<file path="src/rtl/stage_id_scoreboard.sv">
// stage_id_scoreboard
// ID-stage hazard scoreboard for long-latency writers (load, mul/div, FP).
// A register becomes pending when a long op writing it is accepted, and it
// stays pending until one of the NUM_WB writeback channels retires it.
// The ID stage stalls on a RAW or WAW hit against a pending register, or
// when a new long op would exceed the outstanding-op limit.
// A saturating counter records how many cycles the stage spent stalled.

module stage_id_scoreboard #(
  parameter  int REG_NUM         = 32,
  parameter  int NUM_WB          = 2,
  parameter  int MAX_OUTSTANDING = 8,
  parameter  int WB_BYPASS       = 1,
  parameter  int CNT_WIDTH       = 32,
  parameter  int ZERO_REG        = 1,
  localparam int AW              = $clog2(REG_NUM),
  localparam int CW              = $clog2(MAX_OUTSTANDING + 1)
) (
  input  logic                   clk,
  input  logic                   rst,
  input  logic                   issue_valid,
  input  logic                   issue_long,
  input  logic                   has_rs1,
  input  logic                   has_rs2,
  input  logic                   has_rs3,
  input  logic [AW-1:0]          rs1_addr,
  input  logic [AW-1:0]          rs2_addr,
  input  logic [AW-1:0]          rs3_addr,
  input  logic [AW-1:0]          rd_addr,
  input  logic [NUM_WB-1:0]      wb_valid,
  input  logic [NUM_WB*AW-1:0]   wb_rd,
  input  logic                   flush,
  output logic                   stall,
  output logic [CW-1:0]          pending_count,
  output logic [CNT_WIDTH-1:0]   stall_cycles
);

  localparam logic [CW-1:0] MAX_CNT = CW'(MAX_OUTSTANDING);

  // Architectural state.
  logic [REG_NUM-1:0]   pending_q;
  logic [REG_NUM-1:0]   pending_d;
  logic [CW-1:0]        pending_count_q;
  logic [CW-1:0]        pending_count_d;
  logic [CNT_WIDTH-1:0] stall_cycles_q;
  logic [CNT_WIDTH-1:0] stall_cycles_d;

  // Per-cycle decode.
  logic [REG_NUM-1:0]   clr;
  logic [REG_NUM-1:0]   peff;
  logic [CW-1:0]        cleared_cnt;
  logic [CW-1:0]        count_after_clr;
  logic                 rd_trackable;
  logic                 raw_hit;
  logic                 waw_hit;
  logic                 cap_hit;
  logic                 stall_int;
  logic                 accept;
  logic                 set_new;

  // An index can be tracked if it names a real register and is not the
  // hardwired zero register.
  function automatic logic reg_trackable(input logic [AW-1:0] addr);
    logic ok;
    ok = (int'(addr) < REG_NUM);
    if ((ZERO_REG != 0) && (addr == '0)) begin
      ok = 1'b0;
    end
    return ok;
  endfunction

  // Look up one bit of a per-register vector, treating untrackable indices
  // as never pending.
  function automatic logic vec_hit(input logic [REG_NUM-1:0] vec,
                                   input logic [AW-1:0]      addr);
    logic hit;
    hit = 1'b0;
    if (reg_trackable(addr)) begin
      hit = vec[addr];
    end
    return hit;
  endfunction

  // Decode the writeback channels into a per-register clear vector; several
  // channels naming the same register collapse into a single clear.
  always_comb begin
    clr = '0;
    for (int r = 0; r < REG_NUM; r++) begin
      for (int ch = 0; ch < NUM_WB; ch++) begin
        if (wb_valid[ch] && (wb_rd[ch*AW +: AW] == AW'(r))) begin
          clr[r] = 1'b1;
        end
      end
    end
  end

  // Effective pending view used by the hazard checks; with bypass a
  // same-cycle writeback already hides the register.
  always_comb begin
    peff = pending_q;
    if (WB_BYPASS != 0) begin
      peff = pending_q & ~clr;
    end
  end

  // Count how many currently pending registers retire this cycle, so the
  // capacity check sees the occupancy left after writebacks.
  always_comb begin
    cleared_cnt = '0;
    for (int r = 0; r < REG_NUM; r++) begin
      if (pending_q[r] && clr[r]) begin
        cleared_cnt = cleared_cnt + CW'(1);
      end
    end
    count_after_clr = pending_count_q - cleared_cnt;
  end

  // Hazard detection and the combinational stall decision.
  always_comb begin
    rd_trackable = reg_trackable(rd_addr);
    raw_hit      = (has_rs1 && vec_hit(peff, rs1_addr)) ||
                   (has_rs2 && vec_hit(peff, rs2_addr)) ||
                   (has_rs3 && vec_hit(peff, rs3_addr));
    waw_hit      = issue_long && vec_hit(peff, rd_addr);
    cap_hit      = issue_long && rd_trackable && (count_after_clr == MAX_CNT);
    stall_int    = issue_valid && (raw_hit || waw_hit || cap_hit);
    accept       = issue_valid && !stall_int && !flush;
    set_new      = accept && issue_long && rd_trackable;
  end

  // Next pending vector: retire cleared registers, then record the newly
  // accepted destination (a set beats a same-cycle clear); flush wipes all.
  always_comb begin
    pending_d = pending_q & ~clr;
    if (set_new) begin
      pending_d[rd_addr] = 1'b1;
    end
    if (flush) begin
      pending_d = '0;
    end
  end

  // Occupancy tracked incrementally. A set can only land on a register that
  // is not still pending after clears (the WAW check guarantees it), so it
  // always adds exactly one, and the capacity check keeps the sum in range.
  always_comb begin
    pending_count_d = count_after_clr;
    if (set_new) begin
      pending_count_d = count_after_clr + CW'(1);
    end
    if (flush) begin
      pending_count_d = '0;
    end
  end

  // Saturating stall-cycle counter; flush deliberately leaves it alone.
  always_comb begin
    stall_cycles_d = stall_cycles_q;
    if (stall_int && (stall_cycles_q != {CNT_WIDTH{1'b1}})) begin
      stall_cycles_d = stall_cycles_q + CNT_WIDTH'(1);
    end
  end

  // State registers with asynchronous reset dropping all tracking.
  always_ff @(posedge clk or posedge rst) begin
    if (rst) begin
      pending_q       <= '0;
      pending_count_q <= '0;
      stall_cycles_q  <= '0;
    end else begin
      pending_q       <= pending_d;
      pending_count_q <= pending_count_d;
      stall_cycles_q  <= stall_cycles_d;
    end
  end

  assign stall         = stall_int;
  assign pending_count = pending_count_q;
  assign stall_cycles  = stall_cycles_q;

endmodule

</file>
<file path="config.mk">
export PLATFORM = ihp-sg13g2
export DESIGN_NAME = stage_id_scoreboard
export DESIGN_NICKNAME = d
export VERILOG_FILES = /design/src/rtl/stage_id_scoreboard.sv
export SDC_FILE = /design/constraint.sdc
export NUM_CORES = 1
export LEC_CHECK = 0
export BUFFER_PORTS_ARGS = -buffer_cell sg13g2_buf_2
export CORE_UTILIZATION = 55
export CTS_CLUSTER_DIAMETER = 150
export CTS_CLUSTER_SIZE = 4
export DETAILED_ROUTE_END_ITERATION = 16
export PLACE_DENSITY = 0.89
export RECOVER_POWER = 100
export REMOVE_ABC_BUFFERS = 1
export SETUP_SLACK_MARGIN = 0.4
export SLEW_MARGIN = 10
export SYNTH_ARGS = -nofsm -noshare
export SYNTH_HDL_FRONTEND = slang
export SYNTH_SLANG_ARGS = --single-unit
</file>
<file path="constraint.sdc">
create_clock -name clk -period 3.8 [get_ports clk]
set_input_delay 0.76 -clock clk [delete_from_list [all_inputs] [get_ports clk]]
set_output_delay 0.76 -clock clk [all_outputs]
set_load 0.01 [all_outputs]
</file>
<file path="ihp-sg13g2_excerpts/config.mk">
# Excerpt of ihp-sg13g2/config.mk
# A value set with ?= is a default, which the design's own settings replace.
export DONT_USE_CELLS += \
sg13g2_lgcp_1 \
sg13g2_sighold \
sg13g2_slgcp_1 \
sg13g2_dfrbp_2
export CORE_MARGIN ?= 17.5
export PLACE_DENSITY ?= 0.65
export MIN_ROUTING_LAYER    ?= Metal2
export MAX_ROUTING_LAYER    ?= Metal5
</file>
<file path="ihp-sg13g2_excerpts/tech.lef">
# Excerpt of ihp-sg13g2/lef/sg13g2_tech.lef
LAYER Metal2
  TYPE ROUTING ;
  DIRECTION VERTICAL ;
  PITCH 0.48 ;
  WIDTH 0.20 ;
END Metal2
LAYER Metal3
  TYPE ROUTING ;
  DIRECTION HORIZONTAL ;
  PITCH 0.42 ;
  WIDTH 0.20 ;
END Metal3
LAYER Metal4
  TYPE ROUTING ;
  DIRECTION VERTICAL ;
  PITCH 0.48 ;
  WIDTH 0.20 ;
END Metal4
LAYER Metal5
  TYPE ROUTING ;
  DIRECTION HORIZONTAL ;
  PITCH 0.42 ;
  WIDTH 0.20 ;
END Metal5
# Excerpt of ihp-sg13g2/lef/sg13g2_stdcell.lef
SITE CoreSite
  CLASS CORE ;
  SIZE 0.48 BY 3.78 ;
END CoreSite
</file>
<file path="ihp-sg13g2_excerpts/setRC.tcl">
# Excerpt of ihp-sg13g2/setRC.tcl
# kohm/um and pF/um, for estimates until the routed wires are extracted.
set_layer_rc -layer Metal2 -resistance 2.53519E-03 -capacitance 1.69121E-04
set_layer_rc -layer Metal3 -resistance 1.54329E-03 -capacitance 1.82832E-04
set_layer_rc -layer Metal4 -resistance 6.31424E-04 -capacitance 1.66454E-04
set_layer_rc -layer Metal5 -resistance 6.84051E-04 -capacitance 8.57431E-05
set_wire_rc -signal -resistance 2.07259E-03 -capacitance 1.73072E-04
set_wire_rc -clock -resistance 2.48603E-03 -capacitance 1.44812E-04
</file>
<file path="ihp-sg13g2_excerpts/cells.lib">
/* An excerpt, not the whole library; the values are those that the flow read. It holds, for a
   selection of cell families, the type with the most total area after synthesis of run 1. It also
   covers part of the worst setup path after synthesis of run 1. Some of that path's arcs have their
   delay table, with only the index points near the path's slews and loads. Of an arc's conditions,
   only those that set its delay on the path are kept. Everything else is left out. */
/* ihp-sg13g2/lib/sg13g2_stdcell_typ_1p20V_25C.lib */
library (sg13g2_stdcell_typ_1p20V_25C) {
  delay_model : table_lookup;
  capacitive_load_unit (1,pf);
  leakage_power_unit : "1pW";
  time_unit : "1ns";
  voltage_unit : "1V";
  nom_temperature : 25;
  nom_voltage : 1.2;
  operating_conditions (sg13g2_stdcell_typ_1p20V_25C) {
    process : 1;
    temperature : 25;
    voltage : 1.2;
  }
  lu_table_template (TIMING_DELAY_7x7ds1) {
    variable_1 : input_net_transition;
    variable_2 : total_output_net_capacitance;
  }
  cell (sg13g2_a221oi_1) {
    area : 14.5152;
    pin (Y) {
      direction : "output";
      function : "!((A1*A2)+(B1*B2)+C1)";
      timing () {
        related_pin : "B1";
        timing_sense : negative_unate;
        timing_type : combinational;
        when : "(A1 * !A2 * B2 * !C1)";
        cell_rise (TIMING_DELAY_7x7ds1) {
          index_1 ("0.0186, 0.0966");
          index_2 ("0.001, 0.0234");
          values ( \
            "0.0954356, 0.296232", \
            "0.122105, 0.32595" \
          );
        }
      }
    }
    pin (A1) {
      direction : "input";
      capacitance : 0.00296655;
    }
    pin (A2) {
      direction : "input";
      capacitance : 0.00300247;
    }
    pin (B1) {
      direction : "input";
      capacitance : 0.00292453;
    }
    pin (B2) {
      direction : "input";
      capacitance : 0.00302059;
    }
    pin (C1) {
      direction : "input";
      capacitance : 0.0028559;
    }
  }
  cell (sg13g2_buf_8) {
    area : 23.5872;
    pin (X) {
      direction : "output";
      function : "A";
      timing () {
        related_pin : "A";
        timing_sense : positive_unate;
        timing_type : combinational;
        cell_fall (TIMING_DELAY_7x7ds1) {
          index_1 ("0.0186, 0.0966, 0.174");
          index_2 ("0.001, 0.1872, 0.312");
          values ( \
            "0.0630408, 0.128584, 0.164302", \
            "0.100198, 0.166951, 0.202729", \
            "0.124937, 0.193854, 0.229647" \
          );
        }
      }
    }
    pin (A) {
      direction : "input";
      capacitance : 0.00856578;
    }
  }
  cell (sg13g2_dfrbpq_1) {
    area : 48.9888;
    cell_leakage_power : 510.516;
    pin (Q) {
      direction : "output";
      function : "IQ";
    }
    pin (CLK) {
      direction : "input";
      capacitance : 0.00276968;
    }
    pin (D) {
      direction : "input";
      capacitance : 0.00141962;
    }
    pin (RESET_B) {
      direction : "input";
      capacitance : 0.00508666;
    }
    ff (IQ,IQN) {
      clear : "RESET_B'";
      clocked_on : "CLK";
      next_state : "D";
    }
  }
  cell (sg13g2_mux2_2) {
    area : 19.9584;
    pin (X) {
      direction : "output";
      function : "(!S*A0)+(S*A1)";
      timing () {
        related_pin : "S";
        timing_sense : negative_unate;
        timing_type : combinational;
        when : "(A0 * !A1)";
        cell_fall (TIMING_DELAY_7x7ds1) {
          index_1 ("0.174, 0.3294");
          index_2 ("0.001, 0.0468, 0.078");
          values ( \
            "0.214624, 0.293276, 0.331283", \
            "0.245266, 0.323874, 0.36169" \
          );
        }
      }
    }
    pin (A0) {
      direction : "input";
      capacitance : 0.00277208;
    }
    pin (A1) {
      direction : "input";
      capacitance : 0.00287527;
    }
    pin (S) {
      direction : "input";
      capacitance : 0.00504218;
    }
  }
  cell (sg13g2_mux4_1) {
    area : 38.1024;
    cell_leakage_power : 464.975;
    pin (X) {
      direction : "output";
      function : "(A0*(!S0*!S1))+(A1*(S0*!S1))+(A2*(!S0*S1))+(A3*(S0*S1))";
    }
    pin (A0) {
      direction : "input";
      capacitance : 0.0027824;
    }
    pin (A1) {
      direction : "input";
      capacitance : 0.00275974;
    }
    pin (A2) {
      direction : "input";
      capacitance : 0.00278105;
    }
    pin (A3) {
      direction : "input";
      capacitance : 0.00284281;
    }
    pin (S0) {
      direction : "input";
      capacitance : 0.00824878;
    }
    pin (S1) {
      direction : "input";
      capacitance : 0.00501805;
    }
  }
  cell (sg13g2_nand2_1) {
    area : 7.2576;
    cell_leakage_power : 81.2456;
    pin (Y) {
      direction : "output";
      function : "!(A*B)";
    }
    pin (A) {
      direction : "input";
      capacitance : 0.00288593;
    }
    pin (B) {
      direction : "input";
      capacitance : 0.00297812;
    }
  }
  cell (sg13g2_nand3_1) {
    area : 9.072;
    pin (Y) {
      direction : "output";
      function : "!(A*B*C)";
      timing () {
        related_pin : "B";
        timing_sense : negative_unate;
        timing_type : combinational;
        cell_fall (TIMING_DELAY_7x7ds1) {
          index_1 ("0.0966, 0.174");
          index_2 ("0.001, 0.0234, 0.039");
          values ( \
            "0.0793009, 0.223065, 0.316535", \
            "0.0964369, 0.254611, 0.349713" \
          );
        }
      }
    }
    pin (A) {
      direction : "input";
      capacitance : 0.00287977;
    }
    pin (B) {
      direction : "input";
      capacitance : 0.00300949;
    }
    pin (C) {
      direction : "input";
      capacitance : 0.00297917;
    }
  }
  cell (sg13g2_nor4_2) {
    area : 21.7728;
    pin (Y) {
      direction : "output";
      function : "!(A+B+C+D)";
      timing () {
        related_pin : "D";
        timing_sense : negative_unate;
        timing_type : combinational;
        cell_rise (TIMING_DELAY_7x7ds1) {
          index_1 ("0.0186, 0.0966");
          index_2 ("0.001, 0.0468, 0.078");
          values ( \
            "0.0622659, 0.339914, 0.524625", \
            "0.0865372, 0.365531, 0.550956" \
          );
        }
      }
    }
    pin (A) {
      direction : "input";
      capacitance : 0.00575888;
    }
    pin (B) {
      direction : "input";
      capacitance : 0.00571716;
    }
    pin (C) {
      direction : "input";
      capacitance : 0.00567206;
    }
    pin (D) {
      direction : "input";
      capacitance : 0.00553397;
    }
  }
  cell (sg13g2_xnor2_1) {
    area : 14.5152;
    cell_leakage_power : 194.767;
    pin (Y) {
      direction : "output";
      function : "!(A^B)";
      timing () {
        related_pin : "B";
        timing_sense : non_unate;
        timing_type : combinational;
        cell_rise (TIMING_DELAY_7x7ds1) {
          index_1 ("0.174, 0.3294, 0.6408");
          index_2 ("0.001, 0.0234, 0.039");
          values ( \
            "0.0931871, 0.250497, 0.341779", \
            "0.117208, 0.310498, 0.410206", \
            "0.149833, 0.402467, 0.524303" \
          );
        }
      }
    }
    pin (A) {
      direction : "input";
      capacitance : 0.00562179;
    }
    pin (B) {
      direction : "input";
      capacitance : 0.00508831;
    }
  }
}
</file>
Word-level counts from Yosys, hierarchy flattened
Cells that the tools add are included.
- $add $sub $neg: 34
- eq/ne operators: 64
- muxes and demuxes: 115
- reductions and logical operators: 121
- shift operators: 0
- $lt $le $gt $ge: 5
- bitwise gates (word level): 3
- multiply operators: 0
- div/mod/pow operators: 0
- operator list (operator ; count):
    5-bit == test (second input constant) ; 32
    4-bit two-way mux ; 33
    4-bit by 1-bit adder with 4-bit output (second input constant) ; 32
    1-bit logical AND ; 109
    5-bit by 4-bit == test with 1-bit output (second input constant) ; 16
    1-bit two-way mux ; 75
    32-bit two-way mux ; 2
    5-bit by 3-bit == test with 1-bit output (second input constant) ; 8
    32-bit by 1-bit adder with 32-bit output (second input constant) ; 1
    32-bit AND ; 1
    32-bit inequality test (second input constant) ; 1
    32-bit NOT ; 1
    32-bit bitwise OR ; 1
    5-bit logical NOT ; 6
    5-bit by 6-bit < comparator with 1-bit output (second input constant) ; 4
    1-bit binary-select mux with 5-bit select ; 4
    5-bit by 2-bit == test with 1-bit output (second input constant) ; 4
    5-bit by 1-bit == test with 1-bit output (second input constant) ; 2
    1-bit demux with 5-bit select ; 1
    5-bit by 1-bit greater-or-equal comparator with 1-bit output (second input constant) ; 1
    4-bit == test (second input constant) ; 1
    1-bit logical OR ; 4
    4-bit subtractor ; 1
    1-bit logical NOT ; 2
- ROM bits: 0
- word-level logic and storage cells: 345
- latch bits: 0
- bits in registers: 68
- memory bits (writable): 0
- memories kept: 0

Longest topological paths before layout
Gate-level depths: netlist of run 1.
- depth after elaboration: 80
- mapped depth: 21
- depth with buffers taken out: 16

Worst setup path before layout of run 1
OpenSTA, ideal clock, no wires.
- path type: input-to-output
- from: input port wb_rd[8]
- to: output port stall
- required time: 3.040 ns
- path slack: 0.110 ns
- stages on the path: 15
- buffers on the path: 2
- data arrival time: 2.930 ns
- path through: buf_8 -> nor2_2 -> and2_1 -> buf_4 -> a22oi_1 -> xnor2_1 -> xnor2_1 -> xor2_1 -> xnor2_1 -> mux2_1 -> a221oi_1 -> nand3_1 -> nor4_2 -> mux2_2 -> a21oi_2
- word-level cells in the longest chain between the ends: 72
- elaborated cells on any way between the ends: 217
- ends and longest elaborated chain (what ; line ; RTL):
    start: declaration ; 31 ; input logic [NUM_WB*AW-1:0] wb_rd,
    5-bit logical NOT ; 90 ; if (wb_valid[ch] && (wb_rd[ch*AW +: AW] == AW'(r))) begin
    1-bit logical AND ; 90 ;
    1-bit two-way mux ; 90 ;
    1-bit logical AND ; 111 ; if (pending_q[r] && clr[r]) begin
    1-bit two-way mux ; 111 ;
    4-bit by 1-bit adder with 4-bit output ; 112 ; cleared_cnt = cleared_cnt + CW'(1);
    4-bit two-way mux ; 111 ;
    4-bit by 1-bit adder with 4-bit output ; 112 ;
    [... 56 more ...] ; n/a ;
    4-bit two-way mux ; 111 ;
    4-bit by 1-bit adder with 4-bit output ; 112 ;
    4-bit two-way mux ; 111 ;
    4-bit subtractor ; 115 ; count_after_clr = pending_count_q - cleared_cnt;
    4-bit == test ; 125 ; cap_hit = issue_long && rd_trackable && (count_after_clr == MAX_CNT);
    1-bit logical AND ; 125 ;
    1-bit logical OR * ; 126 ; stall_int = issue_valid && (raw_hit || waw_hit || cap_hit);
    1-bit logical AND * ; 126 ;
    end: declaration ; 33 ; output logic stall,
Mark *: on every way between the ends. The rest lies on a longest branch, timed or not. The select of a mux whose other input is x is not followed.

Final worst setup path of run 1
- from: input port wb_rd[4]
- to: register stall_cycles_q[29] (netlist: stall_cycles[29])
- word-level cells in the longest chain between the ends: 74
- elaborated cells on any way between the ends: 250
- ends and longest elaborated chain (what ; line ; RTL):
    5-bit logical NOT ; 90 ;
    1-bit logical AND ; 90 ;
    1-bit two-way mux (2 in a row) ; 90 ;
    1-bit logical AND ; 111 ;
    1-bit two-way mux ; 111 ;
    4-bit by 1-bit adder with 4-bit output ; 112 ;
    4-bit two-way mux ; 111 ;
    4-bit by 1-bit adder with 4-bit output ; 112 ;
    [... 57 more ...] ; n/a ;
    4-bit by 1-bit adder with 4-bit output ; 112 ;
    4-bit two-way mux ; 111 ;
    4-bit subtractor ; 115 ;
    4-bit == test ; 125 ;
    1-bit logical AND ; 125 ;
    1-bit logical OR * ; 126 ;
    1-bit logical AND * ; 126 ;
    1-bit logical AND * ; 159 ; if (stall_int && (stall_cycles_q != {CNT_WIDTH{1'b1}})) begin
    end signal: assignment ; 173 ; stall_cycles_q <= stall_cycles_d;
    end: declaration ; 45 ; logic [CNT_WIDTH-1:0] stall_cycles_q;
Marked as above.
A chain may end at the register's enable or synchronous reset.

Cells and area after synthesis of run 1, for the excerpt's cell types
- cells by type (cell type ; count ; total area (µm²)):
    dfrbpq_1 ; 68 ; 3331.2
    mux4_1 ; 28 ; 1066.9
    xnor2_1 ; 49 ; 711.2
    nand2_1 ; 96 ; 696.7
    buf_8 ; 18 ; 424.6
    nand3_1 ; 24 ; 217.7
    nor4_2 ; 3 ; 65.3
    a221oi_1 ; 3 ; 43.5
    mux2_2 ; 2 ; 39.9
    other types (32) ; 491 ; 4750.5
    total ; 782 ; 11347.7

Slew, load and delay along the worst setup path after synthesis of run 1
OpenSTA, ideal clock, no wires.
- path type: input-to-output
- input arrival: 0.7600 ns
- arcs (cell type ; arc ; edge in and out ; slew at the input (ns) ; fanout ; output load (pF) ; cell delay (ns)):
    buf_8 ; A->X ; fall->fall ; 0.0000 ; 9 ; 0.0301 ; 0.0644
    nor2_2 ; A->Y ; fall->rise ; 0.0262 ; 6 ; 0.0166 ; 0.0886
    and2_1 ; B->X ; rise->rise ; 0.0856 ; 1 ; 0.0039 ; 0.1063
    buf_4 ; A->X ; rise->rise ; 0.0312 ; 4 ; 0.0125 ; 0.0870
    a22oi_1 ; A1->Y ; rise->fall ; 0.0306 ; 3 ; 0.0115 ; 0.0946
    xnor2_1 ; A->Y ; fall->fall ; 0.0934 ; 1 ; 0.0056 ; 0.1251
    xnor2_1 ; A->Y ; fall->rise ; 0.0633 ; 2 ; 0.0115 ; 0.1331
    xor2_1 ; A->X ; rise->rise ; 0.1298 ; 5 ; 0.0204 ; 0.2342
    xnor2_1 ; B->Y ; rise->rise ; 0.1980 ; 5 ; 0.0241 ; 0.2637
    mux2_1 ; S->X ; rise->fall ; 0.2416 ; 1 ; 0.0029 ; 0.2122
    a221oi_1 ; B1->Y ; fall->rise ; 0.0378 ; 2 ; 0.0060 ; 0.1474
    nand3_1 ; B->Y ; rise->fall ; 0.1453 ; 1 ; 0.0054 ; 0.1198
    nor4_2 ; D->Y ; fall->rise ; 0.0826 ; 3 ; 0.0132 ; 0.1563
    mux2_2 ; S->X ; rise->fall ; 0.1752 ; 3 ; 0.0139 ; 0.2370
    a21oi_2 ; A1->Y ; fall->rise ; 0.0535 ; 3 ; 0.0162 ; 0.1000
- data arrival time: 2.9298 ns
- required time: 3.0400 ns
- path slack: 0.1102 ns

==> flow_summary.ini, run 1 <==
[global_routing]
grt_antenna_before_repair = 0
grt_pass1_vias = 7081
grt_use_total_pct = 13.4
overflow = 0
grt_max_degree = 17
grt_pass1_wl_um = 48300

[cells_and_area]
layout_common_cells = buf_1, dfrbpq_1, nand2_1, buf_2, inv_1
final_cell_area_um2 = 14700
syn_to_final_growth_pct = 29.5
antennaDiodeCount = 0
final_common_cell = buf_1
drive_gt1_share_pct = 22.3
final_nets = 1103

[placement]
io_buffers = 76
dpl.hpwl_um = 20600
gp_routability_congestion = 0.588
post_dp_cell_area_um2 = 12000

[cts]
clockBufferDepth = 2
path_clk_slew_ps = 30
cts_tree = done
postCtsHoldBufs = 0
cts-buffers-inserted = 17
clkSinkCount = 68
clock_latency_ps = 300
cts_root_buf = buf_8
cts_htree_levels = 4

[pwr]
ir_drop_mv = 2.87
power.density_nw_per_um2 = 147
power_leakage_nw = 458

[timing]
period_needed_ps = 4220
finalHoldViolCount = 0
worst_slew_pin_slew_ps = 387
fin_ws_ps = -417
setup_viol_count_final = 33
hold_slack_ps = 284
max_freq_mhz = 237
finalMaxSlewViolations = 0
finalCritPeriodShare_pct = 111
rsz0062_at_grt = true
finClkSkew_ps = 13.5
drv_fanout = 1
relSlewSlack_pct = 84.6

[synthesis]
synth_comb_area_leader = simple AND/OR/NAND/NOR gates
synth_area_um2 = 11300
synthSimpleGateAreaFrac_pct = 29.5
yosys.area_share.xor_xnor_pct = 9.47
ys.warnings.count = 1
synth-compound-area-share_pct = 11.6
syn_area_per_cell_um2 = 14.5
synth.yosys.seq_area_share_pct = 29.4
ys_ff_latch = 68
ys_types = 41
syn_inst = 782
synthMuxAreaShare_pct = 11.0

[worst_setup_path]
cp.buffers_inverters = 20
crit_arrival_ps = 4390
start_kind = input pin
critPathMaxFanout = 8
path_delay_family = buffers and inverters
cp.required_ps = 3970
crit_type = input pin to flip-flop
critPathMaxStageDelay_ps = 240
end_kind = flip-flop
cpMaxStageDelayCell = or4_1
cp_common_cell = buf_1

[worst_hold_path]
hp-class = flip-flop to flip-flop

[job]
maxCapViolations = 0

[die]
core_um2 = 20000
placementRows = 37
die_x_um = 179
die_h_um = 179
io-pin-count = 77
fp.dieArea_um2 = 31900
tap_cells = 0
initial_core_util_pct = 56.7

[detailed_routing]
drc = 0
wirelength_um = 34900
avgViaCountPerCell = 7.28
ant_nets = 0
firstDrtPassIters = 5
num_vias = 7810
wire_per_inst_um = 32.5
drt-initial-drc-count = 1140

[run_status]
violations = fanout limit, setup timing
status = complete, but fails checks
power by group:
group,switching [W],internal [W]
registers,0.0000198,0.000985
clock network,0.000272,0.000639
logic,0.000132,0.000119
worst paths after layout:
path / start / to / slack (ps) / cells past startpoint
min: stall_cycles[11] / stall_cycles[11] / 280 / 1
max in group asynchronous: rst / pending_q[19] / 2220 / 5
max: wb_rd[4] / stall_cycles[29] / -420 / 35
min in group asynchronous: rst / stall_cycles[8] / 800 / 2
min reg2reg: stall_cycles[11] / stall_cycles[11] / 280 / 1
max reg2reg: pending_q[9] / stall_cycles[29] / 120 / 33
state kept, by name, summed over array words and instances, names as in the netlist:
name / cells
pending_q: 32
stall_cycles: 32
pending_count: 4
worst reg2reg max path: cells and delay by family, from the launching register on:
kind / cells / stage delay (ps)
buf+inv: 19 / 1430
simple gates: 7 / 1080
mux: 2 / 370
xor+xnor: 2 / 250
flops: 1 / 230
compound gates: 3 / 210
routing by layer:
metal | routed length [um] | GRT usage (%) | up-vias
Metal1 | - | - | 3369
Metal2 | 15500 | 33.4 | 3493
Metal3 | 13100 | 18.7 | 894
Metal4 | 6040 | 3.58 | 54
Metal5 | 300 | 0.0787 | -
kinds of logic (layout without fill, tap and decap cells):
kind of cell | count (synthesis) | count (layout)
DFF | 68 | 68
buffers and inverters | 92 | 383
and+or+nand+nor | 377 | 377
muxes | 38 | 38
xor gates and xnor gates | 74 | 74
AOI/OAI and AO/OA | 133 | 133
layout make-up:
cell class | instances | area [um2]
multi-input cells | 622 | 7530
fillers | 798 | 5310
flip-flops and latches | 68 | 3330
repair buffers | 309 | 2770
clock buffers | 17 | 749
inverters | 45 | 249
clock inverters | 12 | 65.3
cells in the mapped netlist:
cell | number | area share, %
buf_4 | 13 | 1.7
mux4_1 | 28 | 9.4
mux2_1 | 8 | 1.3
buf_8 | 18 | 3.7
buf_2 | 2 | 0.16
or2_1 | 4 | 0.32
nand2b_2 | 1 | 0.13
nand4_1 | 24 | 2.3
mux2_2 | 2 | 0.35
nand3_1 | 24 | 1.9
xnor2_1 | 49 | 6.3
and4_1 | 2 | 0.26
inv_1 | 44 | 2.1
nor3_1 | 33 | 2.6
nand2_1 | 96 | 6.1
o21ai_1 | 43 | 3.4
or3_1 | 2 | 0.22
xor2_1 | 25 | 3.2
and3_1 | 5 | 0.56
inv_2 | 1 | 0.064
buf_1 | 13 | 0.83
and2_2 | 3 | 0.29
nor2b_2 | 7 | 0.78
nor2_2 | 8 | 0.77
nor2b_1 | 28 | 2.2
nor2_1 | 73 | 4.7
buf_16 | 1 | 0.40
nand3b_1 | 2 | 0.22
a21oi_1 | 42 | 3.4
nor3_2 | 6 | 0.86
a21oi_2 | 2 | 0.26
nand2b_1 | 24 | 1.9
nor4_1 | 5 | 0.48
a221oi_1 | 3 | 0.38
a22oi_1 | 37 | 3.5
or4_1 | 1 | 0.13
a21o_1 | 6 | 0.67
nand2_2 | 2 | 0.19
nor4_2 | 3 | 0.58
and2_1 | 24 | 1.9
dfrbpq_1 | 68 | 29
what timing repair did:
action,in CTS,in global routing
setup endpoints to repair,61,68
setup buffers,120,20
pin swaps,47,35
resized for setup,74,87
per-stage QoR:
step	cells	TNS [ps]	util, %	setup WS, ps	total power, W
after floorplan	735	-17.5	-	-5.83	0.00111
after global placement	904	-63.5	59.8	-63.5	0.00120
after detailed placement	904	-1410	59.8	-195	0.00121
after CTS	1053	-50.1	70.7	-50.1	0.00213
after global routing	1073	-15610	73.5	-547	0.00221
final	1073	-11200	73.5	-417	0.00217
Power figures use the tool's default switching activity.
==> run 2, diff against run 1 <==
--- a/config.mk
+++ b/config.mk
@@ -5,6 +5,7 @@
 export SDC_FILE = /design/constraint.sdc
 export NUM_CORES = 1
 export LEC_CHECK = 0
+export ABC_AREA = 1
 export BUFFER_PORTS_ARGS = -buffer_cell sg13g2_buf_2
 export CORE_UTILIZATION = 55
 export CTS_CLUSTER_DIAMETER = 150
==> flow_summary.ini, run 2 <==
[run_status]
status = complete, but fails checks
violations = fanout limit, setup timing

[die]
die_h_um = 176
io-pin-count = 77
fp.dieArea_um2 = 30800
core_um2 = 19100
die_x_um = 176
tap_cells = 0
placementRows = 36
initial_core_util_pct = 57.0

[cells_and_area]
antennaDiodeCount = 0
layout_common_cells = buf_1, nand2_1, nand3_1, inv_1, nand2_2
instances_no_fill = 1329
fill_cells = 665
final_common_cell = buf_1
syn_to_final_growth_pct = 42.1
drive_gt1_share_pct = 22.3
fin_util_pct = 81.0
final_nets = 1359
final_cell_area_um2 = 15400

[timing]
finalHoldViolCount = 0
rsz0062_at_grt = true
hold_slack_ps = 290
max_freq_mhz = 140
finalMaxSlewViolations = 0
setup_viol_count_final = 68
fin_ws_ps = -3330
finalCritPeriodShare_pct = 188
drv_fanout = 1
relSlewSlack_pct = 80.6
finClkSkew_ps = 6.46
period_needed_ps = 7130
worst_slew_pin_slew_ps = 487

[pwr]
swShare_pct = 20.8
power_leakage_nw = 379
p_clk_share_pct = 41.2
power.switching_w = 0.000467
power.density_nw_per_um2 = 146
seqPwrFrac_pct = 45.7
intPower_w = 0.00178
ir_drop_mv = 4.33
power_frac_comb_pct = 13.1

[synthesis]
synthTopCellsByCount = nand2_1, nand3_1, inv_1
synth_top_area_share_pct = 30.7
yosysMostFrequentCell = nand2_1
synthFlopType = dfrbpq_1
ys_ff_latch = 68
synth.yosys.seq_area_share_pct = 30.7
synth_top_area_cell = dfrbpq_1
synth_area_um2 = 10900
syn_area_per_cell_um2 = 11.7
synth_area_leaders = dfrbpq_1, nand2_1, nand3_1
ys.warnings.count = 1
ys_types = 31
syn_inst = 925

[cts]
cts_htree_levels = 4
clkSinkCount = 68
clock_latency_ps = 300
cts_tree = done
postCtsHoldBufs = 0
clockBufferDepth = 2
cts_root_buf = buf_8
cts-buffers-inserted = 17
path_clk_slew_ps = 30

[detailed_routing]
ant_nets = 0
wirelength_um = 37700
drc = 0
avgViaCountPerCell = 6.65
num_vias = 8842
drt-initial-drc-count = 1091
wire_per_inst_um = 28.4
firstDrtPassIters = 5

[placement]
io_buffers = 76
gp_routability_congestion = 0.573
place_inst = 1179
post_dp_cell_area_um2 = 12800
dpl.hpwl_um = 21600
dpl_worst_slack_ps = -2400

[worst_setup_path]
cp.required_ps = 3940
crit_arrival_ps = 7270
crit_type = input pin to flip-flop
end_kind = flip-flop
cp_common_cell = nand3_1
start_kind = input pin
critPathMaxStageDelay_ps = 190
cpMaxStageDelayCell = nand3_1
path_delay_family = simple AND/OR/NAND/NOR gates
critPathMaxFanout = 7
cp.buffers_inverters = 18

[global_routing]
grt_pass1_wl_um = 49900
grt_pass1_vias = 7632
overflow = 0
grt_use_total_pct = 14.1
grt_max_degree = 17
grt_antenna_before_repair = 0

[job]
maxCapViolations = 0

[worst_hold_path]
hp-class = flip-flop to flip-flop
[run 2: changes by cell type after synthesis, moves of 27 or more]
| cell | change |
|---|---|
| nand2_1 | +80 |
| mux4_1 | -28 |
| nand2_2 | +73 |
| inv_1 | +75 |
| nor3_1 | -27 |
| a21oi_1 | +27 |
| nand3_1 | +113 |
[run 2: layout make-up]
class | instances | area, um2 | share of cell area [%]
flip-flops and latches | 68 | 3330 | 21.6
inverters | 120 | 675 | 4.37
clock inverters | 12 | 65.3 | 0.423
multi-input cells | 705 | 6810 | 44.1
repair buffers | 407 | 3810 | 24.7
clock buffers | 17 | 749 | 4.85
[run 2: what timing repair did]
item,4_1_cts,5_1_grt
hold endpoints to repair,0,0
setup buffers,96,25
pin swaps,59,31
setup endpoints to repair,68,68
gates resized for setup,31,103
[run 2: final timing paths]
kind | start | to | slack (ps) | cells past startpoint
worst max register to register | pending_q[0] | pending_count[0] | -2740 | 65
worst min register to register | stall_cycles[8] | stall_cycles[8] | 290 | 1
min in group asynchronous | rst | stall_cycles[13] | 760 | 2
max in group asynchronous | rst | stall_cycles[9] | 2230 | 6
worst max-delay path | wb_rd[0] | pending_count[0] | -3330 | 69
worst min-delay path | stall_cycles[8] | stall_cycles[8] | 290 | 1
[run 2: metal layers]
metal / track usage, % / up-vias / routed length (um)
Metal5: 0 / - / 336
Metal4: 3.03 / 77 / 7460
Metal3: 19.4 / 987 / 14000
Metal2: 36.4 / 3913 / 15900
Metal1: - / 3865 / -
[run 2: cells by family (layout without fill, tap and decap cells)]
group,count (synthesis),count (layout),share of synthesized area [%]
AND/OR/NAND/NOR,541,541,43.4
buffers and inverters,152,556,9.70
AO/OA/AOI/OAI,133,133,12.1
flip-flops,68,68,30.7
XOR/XNOR,31,31,4.14
[run 2: metrics by stage]
stage               power [W]  setup TNS (ps)
floorplan             0.00114         -113400
global placement      0.00126         -117000
detailed placement    0.00126         -139790
CTS                   0.00219         -142190
global route          0.00231         -229270
finish                0.00225         -199450
[run 2: power by group through the flow]
stage	clock [W]	combinational, W	sequential (W)
3_3_place_gp	0	0.000220	0.00104
4_1_cts	0.000910	0.000247	0.00103
5_1_grt	0.000964	0.000311	0.00103
3_5_place_dp	0	0.000227	0.00104
2_1_floorplan	0	0.0000983	0.00104
6_report	0.000927	0.000295	0.00103
==> run 3, diff against run 2 <==
--- a/config.mk
+++ b/config.mk
@@ -5,8 +5,8 @@
 export SDC_FILE = /design/constraint.sdc
 export NUM_CORES = 1
 export LEC_CHECK = 0
-export ABC_AREA = 1
 export BUFFER_PORTS_ARGS = -buffer_cell sg13g2_buf_2
+export CORE_ASPECT_RATIO = 2
 export CORE_UTILIZATION = 55
 export CTS_CLUSTER_DIAMETER = 150
 export CTS_CLUSTER_SIZE = 4
==> flow_summary.ini, run 3 (synthesis gave the netlist of run 1 again) <==
[die]
tap_cells = 0
placementRows = 53
die_x_um = 137
initial_core_util_pct = 55.9
io-pin-count = 77
die_h_um = 238
fp.dieArea_um2 = 32500
core_um2 = 20300

[pwr]
power.density_nw_per_um2 = 146
swShare_pct = 19.0
intPower_w = 0.00175
seqPwrFrac_pct = 46.7
p_clk_share_pct = 41.3
power_frac_comb_pct = 12.0
power.switching_w = 0.000410
ir_drop_mv = 3.82
power_leakage_nw = 466

[cells_and_area]
fill_cells = 851
drive_gt1_share_pct = 24.3
layout_common_cells = buf_1, buf_2, dfrbpq_1, nand2_1, inv_1
final_nets = 1108
syn_to_final_growth_pct = 30.6
antennaDiodeCount = 0
instances_no_fill = 1078
final_common_cell = buf_1

[cts]
cts-buffers-inserted = 17
clockBufferDepth = 2
cts_tree = done
cts_root_buf = buf_8
clock_latency_ps = 300
clkSinkCount = 68
path_clk_slew_ps = 30
postCtsHoldBufs = 0
cts_htree_levels = 4

[worst_setup_path]
reg2reg_depth = 34
cp-endpoint = pending_count[3]
ff2ff_setup_slack_ps = 250
critPathMaxFanout = 6
regToRegStartpoint = pending_q[1]
cp-startpoint = wb_valid[1]
end_kind = flip-flop
start_kind = input pin
cp.required_ps = 3970
cp_common_cell = buf_1
r2r_end = pending_count[3]
cpMaxStageDelayCell = nor2b_2
critPathMaxStageDelay_ps = 190
crit_arrival_ps = 4280
crit_type = input pin to flip-flop

[detailed_routing]
ant_nets = 0
avgViaCountPerCell = 6.95
wl_metal4_um = 7040
wirelength_um = 33900
wire_per_inst_um = 31.5
wirelength_metal2_um = 15600
drc = 0
num_vias = 7490
drt-initial-drc-count = 885
dr_wl_metal3_um = 11200
firstDrtPassIters = 5

[global_routing]
grt_pass1_vias = 6668
grt_use_total_pct = 13.2
overflow = 0
grt_antenna_before_repair = 0
grt_pass1_wl_um = 47000
grt_max_degree = 17

[timing]
fin_ws_ps = -307
drv_fanout = 1
worst_slew_pin_slew_ps = 349
setup_viol_count_final = 3
final.setup.tns_ps = -814
rsz0062_at_grt = true
finClkSkew_ps = 8.75
finalCritPeriodShare_pct = 108
relSlewSlack_pct = 86.1
finalHoldViolCount = 0
finalMaxSlewViolations = 0
max_freq_mhz = 244
period_needed_ps = 4110

[placement]
dpl_worst_slack_ps = -127
place_inst = 958
dpl.hpwl_um = 24100
io_buffers = 76
gp_routability_congestion = 0.578

[job]
maxCapViolations = 0

[run_status]
status = complete, but fails checks
violations = fanout limit, setup timing

[worst_hold_path]
hp-class = flip-flop to flip-flop
run 3: cell types whose count changed in the layout (fill, tap and decap cells not counted), moves of 23 or more:
cell	delta
nand2_2	-73
mux4_1	+28
nor3_2	+23
inv_1	-73
xor2_1	+23
buf_1	-86
nand2_1	-80
nand3_1	-113
run 3: power by group through the flow:
stage	Combinational (W)	Clock [W]	Sequential (W)
detailed placement	0.000207	0	0.00102
CTS	0.000222	0.000899	0.00101
floorplan	0.0000955	0	0.00101
global route	0.000271	0.000931	0.00101
global placement	0.000202	0	0.00101
finish	0.000259	0.000892	0.00101
run 3: layer usage:
layer	global-route usage (%)	part of all wire, %
Metal5	0	0.035
Metal4	6.51	21
Metal3	15.3	33
Metal2	33.1	46
run 3: critical path, delay by kind of cell:
family	cells	cell delay, ps
AO/OA/AOI/OAI	5	530
multiplexers	1	170
buffers and inverters	20	1550
XOR/XNOR	4	500
AND/OR/NAND/NOR	6	730
run 3: area by class of cell:
type / count / area [um2] / area share [%]
inverter: 45 / 249 / 1.68
multi-input combinational: 622 / 7530 / 50.8
timing repair buffer: 314 / 2900 / 19.5
clock inverter: 12 / 65.3 / 0.441
sequential: 68 / 3330 / 22.5
clock buffer: 17 / 749 / 5.06
run 3: metrics by stage:
step	hold slack [ps]	area (um2)	total power, W	util [%]
2_1_floorplan	271	10600	0.00111	-
3_3_place_gp	277	12500	0.00122	61.5
3_5_place_dp	282	12500	0.00122	61.5
4_1_cts	288	14000	0.00213	68.8
5_1_grt	305	14800	0.00221	73.0
6_report	289	14800	0.00216	73.0
run 3: how the worst min path moves through the flow:
stage / endpoint / slack (ps) / cells after the start / start
3_5_place_dp: stall_cycles[10] / 280 / 1 / stall_cycles[10]
2_1_floorplan: pending_q[0] / 270 / 2 / pending_q[0]
3_3_place_gp: stall_cycles[11] / 280 / 1 / stall_cycles[11]
4_1_cts: stall_cycles[10] / 290 / 1 / stall_cycles[10]
6_report: stall_cycles[10] / 290 / 1 / stall_cycles[10]
5_1_grt: stall_cycles[15] / 300 / 1 / stall_cycles[15]
run 3: timing repair:
item,4_1_cts,5_1_grt
pin swaps,37,50
gates cloned,0,0
endpoints found under the setup margin,31,68
setup buffers,52,39
gates resized for setup,40,106
endpoints found under the hold margin,0,0
